**src/rtl/lsu_pkg.sv**
```systemverilog
// lsu_pkg: shared types and helpers for the load/store unit.
//   - mem_op encodings (byte/half/word/ubyte/uhalf); any other code is a word access
//   - 2-bit FSM state encoding exposed as lsu_state_e
//   - data bus / byte-enable widths and types
//   - helpers for access size, signedness and alignment
package lsu_pkg;

  localparam int DATA_W = 32;
  localparam int BE_W   = DATA_W / 8;

  typedef logic [DATA_W-1:0] data_bus_t;
  typedef logic [BE_W-1:0]   byte_en_t;

  localparam logic [2:0] MEM_OP_BYTE  = 3'b000;
  localparam logic [2:0] MEM_OP_HALF  = 3'b001;
  localparam logic [2:0] MEM_OP_WORD  = 3'b010;
  localparam logic [2:0] MEM_OP_UBYTE = 3'b100;
  localparam logic [2:0] MEM_OP_UHALF = 3'b101;

  typedef enum logic [1:0] {
    ST_IDLE = 2'b00,
    ST_REQ  = 2'b01,
    ST_WAIT = 2'b10,
    ST_DONE = 2'b11
  } lsu_state_e;

  typedef enum logic [1:0] {
    SZ_BYTE = 2'b00,
    SZ_HALF = 2'b01,
    SZ_WORD = 2'b10
  } acc_size_e;

  // Unknown encodings fall through to a word access.
  function automatic acc_size_e op_size(input logic [2:0] op);
    case (op)
      MEM_OP_BYTE, MEM_OP_UBYTE: return SZ_BYTE;
      MEM_OP_HALF, MEM_OP_UHALF: return SZ_HALF;
      default:                   return SZ_WORD;
    endcase
  endfunction

  function automatic logic op_unsigned(input logic [2:0] op);
    return (op == MEM_OP_UBYTE) || (op == MEM_OP_UHALF);
  endfunction

  function automatic logic is_misaligned(input logic [2:0] op, input logic [1:0] offset);
    case (op_size(op))
      SZ_BYTE: return 1'b0;
      SZ_HALF: return offset[0];
      default: return offset != 2'b00;
    endcase
  endfunction

endpackage

```
**src/rtl/lsu_align.sv**
```systemverilog
// lsu_align: combinational lane logic for the load/store unit.
//   mem_op    in   access encoding (see lsu_pkg)
//   offset    in   byte offset within the word (addr[1:0])
//   wdata     in   raw store data (rs2)
//   rdata     in   raw bus read data
//   be        out  byte enables for the access (loads and stores)
//   wdata_rep out  store data replicated across all lanes of the access size
//   rdata_ext out  selected load lane, sign- or zero-extended
module lsu_align
  import lsu_pkg::*;
(
  input  logic [2:0] mem_op,
  input  logic [1:0] offset,
  input  data_bus_t  wdata,
  input  data_bus_t  rdata,
  output byte_en_t   be,
  output data_bus_t  wdata_rep,
  output data_bus_t  rdata_ext
);

  data_bus_t   rshift;
  logic [15:0] half_lane;
  logic        uns;

  always_comb begin
    be        = '0;
    wdata_rep = '0;
    rdata_ext = '0;
    rshift    = rdata >> {offset, 3'b000};
    half_lane = offset[1] ? rdata[31:16] : rdata[15:0];
    uns       = op_unsigned(mem_op);
    case (op_size(mem_op))
      SZ_BYTE: begin
        be        = 4'b0001 << offset;
        wdata_rep = {4{wdata[7:0]}};
        rdata_ext = uns ? {24'b0, rshift[7:0]} : {{24{rshift[7]}}, rshift[7:0]};
      end
      SZ_HALF: begin
        be        = offset[1] ? 4'b1100 : 4'b0011;
        wdata_rep = {2{wdata[15:0]}};
        rdata_ext = uns ? {16'b0, half_lane} : {{16{half_lane[15]}}, half_lane};
      end
      default: begin
        be        = 4'b1111;
        wdata_rep = wdata;
        rdata_ext = rdata;
      end
    endcase
  end

endmodule

```
**config.mk**
```make
export PLATFORM = asap7
export DESIGN_NAME = lsu_align
export DESIGN_NICKNAME = d
export VERILOG_FILES = /design/src/rtl/lsu_pkg.sv /design/src/rtl/lsu_align.sv
export SDC_FILE = /design/constraint.sdc
export NUM_CORES = 1
export LEC_CHECK = 0
export BUFFER_PORTS_ARGS = -buffer_cell BUFx2_ASAP7_75t_R
export CAP_MARGIN = 40
export CELL_PAD_IN_SITES_DETAIL_PLACEMENT = 1
export CELL_PAD_IN_SITES_GLOBAL_PLACEMENT = 2
export CORE_UTILIZATION = 20
export CORNER = WC
export DETAILED_ROUTE_END_ITERATION = 8
export PLACE_DENSITY_LB_ADDON = 0.1
export SETUP_SLACK_MARGIN = 2.0
export SLEW_MARGIN = 20
export SYNTH_ARGS = -nofsm -noshare
export SYNTH_HDL_FRONTEND = slang
export SYNTH_SLANG_ARGS = --single-unit
```
**constraint.sdc**
```tcl
# times in ps, capacitances in fF
create_clock -name vclk -period 245
set_input_delay 0 -clock vclk [all_inputs]
set_output_delay 0 -clock vclk [all_outputs]
set_load 0.5 [all_outputs]
```
# == Yosys cells after proc, flatten, opt, wreduce, memory -nomap -nowiden ==
# Cells that the tools add are included.
# word_totals
regBits,0
latch_bits,0
ram_bits,0
mem_bits_ro,0
in_bits,69
output_inout_bits,68
elab_cells,19
mem_count,0
# classes
n_addsub,0
mul,0
n_div,0
magnitude_cmp,0
eq_ne,4
shift,2
n_mux,8
bitwise,0
reduce_logical,5
# ops
cell,count
$pmux 32 s2,2
$mux 32,2
$shr 32x5->8,1
$mux 16,1
$pmux 4 s2,1
$eq 3x3->1 const B,2
$mux 4,1
$pmux 2 s2,1
$reduce_or 2->1,2
$shl 1x2->4 const A,1
$eq 3x1->1 const B,1
$logic_not 3->1,1
$eq 2x1->1 const B,1
$logic_not 2->1,1
$logic_or 1x1->1,1

# == Longest topological paths before layout ==
# Gate-level depths: netlist of the first run.
# logic_depth
ltp_word,5
ltp_mapped,6
depth_no_buf,4

# == Least setup slack after synthesis of the first run ==
# OpenSTA, ideal clock, no wires.
# synth_path
path_type,input-to-output
from,input offset[1]
to,output rdata_ext[12]
arrival_time_ps,214.5
t_required_ps,245.0
path_slack_ps,30.5
stages,5
n_path_buf,1
path_cell_list,INVx1 -> AO21x1 -> AO22x2 -> BUFx6f -> AO222x2
# synth_between
elab_chain_cells,3
elab_cells_between_ends,5
classes_between,shift: 1; mux: 4
# synth_lines
item,line_no,rtl
"start, declared",lsu_align.sv:13,"input logic [1:0] offset,"
$shr 32x5->8 or $mux 16 (tied branches),"lsu_align.sv:29, lsu_align.sv:30",
$mux 32 (on tied branches),"lsu_align.sv:36, lsu_align.sv:41",
$pmux 32 s2 *,lsu_align.sv:32,case (op_size(mem_op))
"end, declared",lsu_align.sv:18,output data_bus_t rdata_ext
# Every way passes the cells marked *; elsewhere a longest branch is shown, timed or not.

# == Final worst setup path of the first run ==
# layout_path
from,input rdata[31]
to,output rdata_ext[27]
# layout_between
elab_chain_cells,3
elab_cells_between_ends,5
classes_between,shift: 1; mux: 4
# layout_lines
item,line_no,rtl
"start, declared",lsu_align.sv:15,"input data_bus_t rdata,"
$shr 32x5->8 or $mux 16 (tied branches),"lsu_align.sv:29, lsu_align.sv:30",
$mux 32 (on tied branches),"lsu_align.sv:36, lsu_align.sv:41",
$pmux 32 s2 *,lsu_align.sv:32,
# Marked as above.

==> summary.md, run 1 <==
| Metric | Value |
|---|---|
| Outcome | finished, violations left |
| Failing checks | negative setup slack |
| Initial Util | 20.40% |
| Hold slack | 49.98 ps |
| Crit Path Class | in -> out |
| DR WL M3 | 386 um |
| Clock buffers | 0 |
| Core box area | 90.32 um2 |
| Register area | 0 um2 |
| Rel. slew slack | 66.50% |
| DIE HEIGHT | 11.60 um |
| Net count after synthesis | 256 |
| Crit path arrival time | 279 ps |
| Die ar. | 134.5 um2 |
| Placed instance count | 389 |
| Slowest cell on the critical path | AO221x2 |
| Max-capacitance violation count | 0 |
| Final setup viols | 25 |
| Area leader, netlist | AND2x2 |
| FFs & Latches | 0 |
| Worst-path cell chain | BUFx12f > AND2x4 > AO21x1 > BUFx3 > AND3x4 > BUFx6f > AO221x2 > BUFx3 |
| Delay-heaviest family, CP | buffers and inverters |
| Max IR drop VDD | 551.4 uV |
| Max incr delay on CP | 55 ps |
| Crit end category | output port |
| Min-delay worst type | in -> out |
| Post-Syn Instances | 187 |
| Critical Path Fanout Max | 8 |
| Hpwl dp | 670.1 um |
| Setup WS post-layout | -33.61 ps |
| Synth Warn # | 1 |
| Final wirelength | 872 um |
| Routed wire per std cell | 2.219 um |
| Share of cells above drive strength 1 | 69.66% |
| Final ANT Viol Nets | 0 |
| # diodes | 0 |
| Commonest non-fill, non-tap cell in the layout | BUFx2 |
| Worst-Margin Slew | 107.2 ps |
| Row cnt | 35 |
| Vias per cell | 6.369 |
| Final cell count without fillers | 393 |
| Hold path depth | 2 |
| Die width | 11.60 um |
| Vias after detailed routing | 2503 |
| Netlist cell types | 20 |
| Hold Violations, Final | 0 |
| Tot GR Track Use | 7.346% |
| DRT iter0 DRCs | 94 |
| GPL Wtd Cong | 0.5233 |
| RSZ-0062 raised after global routing | true |
| Global-route wire length before repair | 1.302 mm |
| Area grow syn2layout | 72.71% |
| Sequential share of the synthesized area | 0% |
| Core Util, Final | 35.24% |
| Buf+Inv Stages, Crit Path | 4 |
| Syn avg cell area | 0.09855 um2 |
| Pre-antenna DRT Iters | 4 |
| Most Frequent Cell on Critical Path | BUFx3 |
| Synth top area cells | AND2x2 (18%), AO21x1 (17%), AO221x2 (8.7%) |
| Hold_sp | wdata[0] |
| Tmin final | 278.6 ps |
| Worst path required time | 245 ps |
| Detail Route M4 WL | 75 um |
| Hold EP | wdata_rep[0] |
| I/O Pins | 137 |
| Gr ovfl total | 0 |
| Crit share post-route | 113.7% |
| Post-Synthesis Cell Area | 18.43 um2 |
| Critical path startpoint category | input pin |
| Pwr/cell area | 3489 mW/mm2 |
| Largest net degree at the start of global routing | 29 |
| Fin Setup TNS | -637.2 ps |
| M2 WL | 339 um |
| Most frequent cells in the layout | BUFx2 (119), AO21x1 (36), AND2x2 (35), BUFx3 (32), INVx1 (18) |
| IO Port Bufs | 137 |
| Leak Pwr | 0.3814 uW |
| Peak Freq | 3589 MHz |
| Number of nets in the layout | 394 |
| Fin. max-slew vios | 0 |
| Vias in the first global route | 2486 |
| DRC viols | 0 |
| Post-synth top area share | 18.04% |
-- logic make-up (layout without fill, tap and decap cells) --
logic type      Yosys count  count (layout)  synth area share, %
buf+inv                  43             177                15.11
simple gates             59              59                28.96
compound gates           85              87                55.93
-- final cells by class --
class | instances | area [um2]
tap | 70 | 2.041
fill | 631 | 58.50
inverter | 19 | 0.8748
multi-input combinational | 146 | 16.21
timing repair buffer | 158 | 12.70
-- report_power, final --
part           internal [uW]  switching, uW  total, uW
logic                   67.4           43.3        111
clock network              0              0          0
registers                  0              0          0
total                   67.4           43.3        111
-- synthesized netlist by cell type (2+ instances only) --
cell	instances
BUFx2	21
AND2x2	38
AO222x2	8
AO221x2	10
BUFx6f	2
INVx1	18
OR2x2	3
NOR2x2	2
AO22x1	8
AO221x1	7
AO32x1	7
NAND2x1	14
AOI22x1	7
AO21x1	36
-- repair_timing --
action	4_1_cts	5_1_grt
endpoints found under the hold margin	0	0
setup buffers	0	1
resized for setup	47	4
endpoints found under the setup margin	57	45
cloned	2	1
hold buffers	0	0
pin swaps	3	2
-- through the flow --
stage	area, um2	setup WS (ps)	total power, uW
2_1_floorplan	18.43	30.49	54.64
3_3_place_gp	30.14	-46.73	103.9
3_5_place_dp	30.14	-46.16	103.8
4_1_cts	31.55	-34.31	111.2
5_1_grt	31.83	-39.82	117.2
6_report	31.83	-33.61	111.1
-- per-layer routing --
layer  track usage (%)  share of wire [%]  up-vias
M3               14.31                 44      196
M4               1.862                8.6       86
M1                   -                  -      970
M2               16.79                 39     1251
M5               2.785                8.0        0
M7                   0                  0        -
M6                   0                  0        0
-- worst max-delay path by stage --
| stage | from | end | slack (ps) | cells after the start |
|---|---|---|---|---|
| 2_1_floorplan | offset[1] | rdata_ext[12] | 30 | 5 |
| 3_3_place_gp | offset[1] | rdata_ext[15] | -47 | 6 |
| 3_5_place_dp | offset[1] | rdata_ext[11] | -46 | 6 |
| 4_1_cts | rdata[31] | rdata_ext[27] | -34 | 8 |
| 5_1_grt | rdata[31] | rdata_ext[27] | -40 | 8 |
| 6_report | rdata[31] | rdata_ext[27] | -34 | 8 |
(Power assumes the default switching activity.)
==> inputs of run 2 (changes only) <==
- CORE_ASPECT_RATIO: not set -> 1.25
==> run 2 against run 1 <==
Against the previous run: the flow still finishes with violations (negative setup slack); hold slack worse by 0.31 ps; total power rose by 2.8%; sequential share of layout area stayed put; worst setup slack got worse by 1.4 ps; first-iteration DRC count is 9.6% lower; global-route usage increased by 0.35 points; clock-buffer cell count is the same; die area up 0.16%; final cell count up 3.8%; design area increased by 3.1%; wire length up 2.4%; largest power group unchanged.
==> summary.md, run 2 (synthesis gave the netlist of run 1 again) <==
| Metric | Value |
|---|---|
| Global-route wire length before repair | 1.349 mm |
| FFs & Latches | 0 |
| Final setup viols | 30 |
| Vias per cell | 6.279 |
| Vias after detailed routing | 2562 |
| Sequential share of power | 0% |
| Filler instances | 642 |
| Crit path arrival time | 280 ps |
| Worst path required time | 245 ps |
| Crit Path Class | in -> out |
| Die width | 10.59 um |
| Final wirelength | 893 um |
| Hold Violations, Final | 0 |
| Pre-antenna DRT Iters | 4 |
| Clock buffers | 0 |
| Cell Int Power | 69.36 uW |
| Hold slack | 49.67 ps |
| IO Port Bufs | 137 |
| Area grow syn2layout | 78.09% |
| Vias in the first global route | 2585 |
| Final cell count without fillers | 408 |
| Tot Pwr | 114.2 uW |
| Sw Pwr | 44.44 uW |
| Placed instance count | 401 |
| # diodes | 0 |
| Logic pwr share | 100.0% |
| RSZ-0062 raised after global routing | true |
| Initial Util | 20.51% |
| Failing checks | negative setup slack |
| Hpwl dp | 693.9 um |
| I/O Pins | 137 |
| DRT iter0 DRCs | 85 |
| Die ar. | 134.8 um2 |
| M2 WL | 296 um |
| DR WL M3 | 420 um |
| Detail Route M4 WL | 129 um |
| Min-delay worst type | in -> out |
| Max IR drop VDD | 692.3 uV |
| Outcome | finished, violations left |
| Largest net degree at the start of global routing | 32 |
| Rel. slew slack | 69.49% |
| Share of cells above drive strength 1 | 70.91% |
| Clock share of power | 0% |
| Sw Ratio | 38.91% |
| Multi-input logic area | 16.39 um2 |
| DRC viols | 0 |
| Tmin final | 280.0 ps |
| GPL Wtd Cong | 0.5610 |
| DIE HEIGHT | 12.73 um |
| Crit share post-route | 114.3% |
| Number of nets in the layout | 401 |
| Crit end category | output port |
| Final ANT Viol Nets | 0 |
| Max-capacitance violation count | 0 |
| Pwr/cell area | 3479 mW/mm2 |
| Setup WS post-layout | -35.03 ps |
| Most frequent cells in the layout | BUFx2 (125), AND2x2 (35), AO21x1 (35), BUFx3 (29), INVx1 (18) |
| Register area | 0 um2 |
| Gr ovfl total | 0 |
| Leak Pwr | 0.3944 uW |
| Row cnt | 39 |
| Peak Freq | 3571 MHz |
| Fin. max-slew vios | 0 |
| Worst-Margin Slew | 97.62 ps |
| Tot GR Track Use | 7.695% |
| Critical Path Fanout Max | 8 |
| Critical path startpoint category | input pin |
| Commonest non-fill, non-tap cell in the layout | BUFx2 |
| Core box area | 89.84 um2 |
| Routed wire per std cell | 2.189 um |
run 2: layout make-up:
cell class	instances	area share, %
multi-input combinational	147	49.93
tap	78	6.930
inverter	19	2.665
timing repair buffer	164	40.47
run 2: through the flow:
step                util, %  setup TNS [ps]  cell area, um2  setup WS [ps]
finish                36.53          -726.6           32.82         -35.03
floorplan                 -               0           18.43          30.49
detailed placement    34.21           -1267           30.73         -52.32
global route          36.53          -937.6           32.82         -40.57
global placement      34.21           -1185           30.73         -48.47
CTS                   36.45          -658.2           32.75         -30.31
run 2: worst paths after layout:
kind	from	to	slack (ps)	cells after the start
max	offset[1]	rdata_ext[24]	-35	8
min	wdata[3]	wdata_rep[3]	50	2
run 2: critical path, stage by stage:
cell and delay (ps):
BUFx12f 21, AND2x4 26, AO21x2 42, BUFx3 31, AND3x4 41, BUFx6f 32, AO221x2 55, BUFx3 29
run 2: layer usage:
metal	up-vias	track usage (%)	part of all wire, %
M7	-	0	0
M1	987	-	-
M2	1301	14.90	33
M4	52	4.056	14
M6	0	0	0
M3	222	16.25	47
M5	0	2.169	5.2
run 2: power by group through the flow:
stage | clock (uW) | sequential [uW] | combinational [uW]
6_report | 0 | 0 | 114
5_1_grt | 0 | 0 | 121
4_1_cts | 0 | 0 | 115
3_5_place_dp | 0 | 0 | 105
3_3_place_gp | 0 | 0 | 106
2_1_floorplan | 0 | 0 | 54.6
run 2: what timing repair did:
action | CTS | global route
cloned | 4 | 0
hold buffers | 0 | 0
pin swaps | 6 | 1
setup buffers | 3 | 0
resized for setup | 51 | 3
endpoints found under the setup margin | 41 | 39
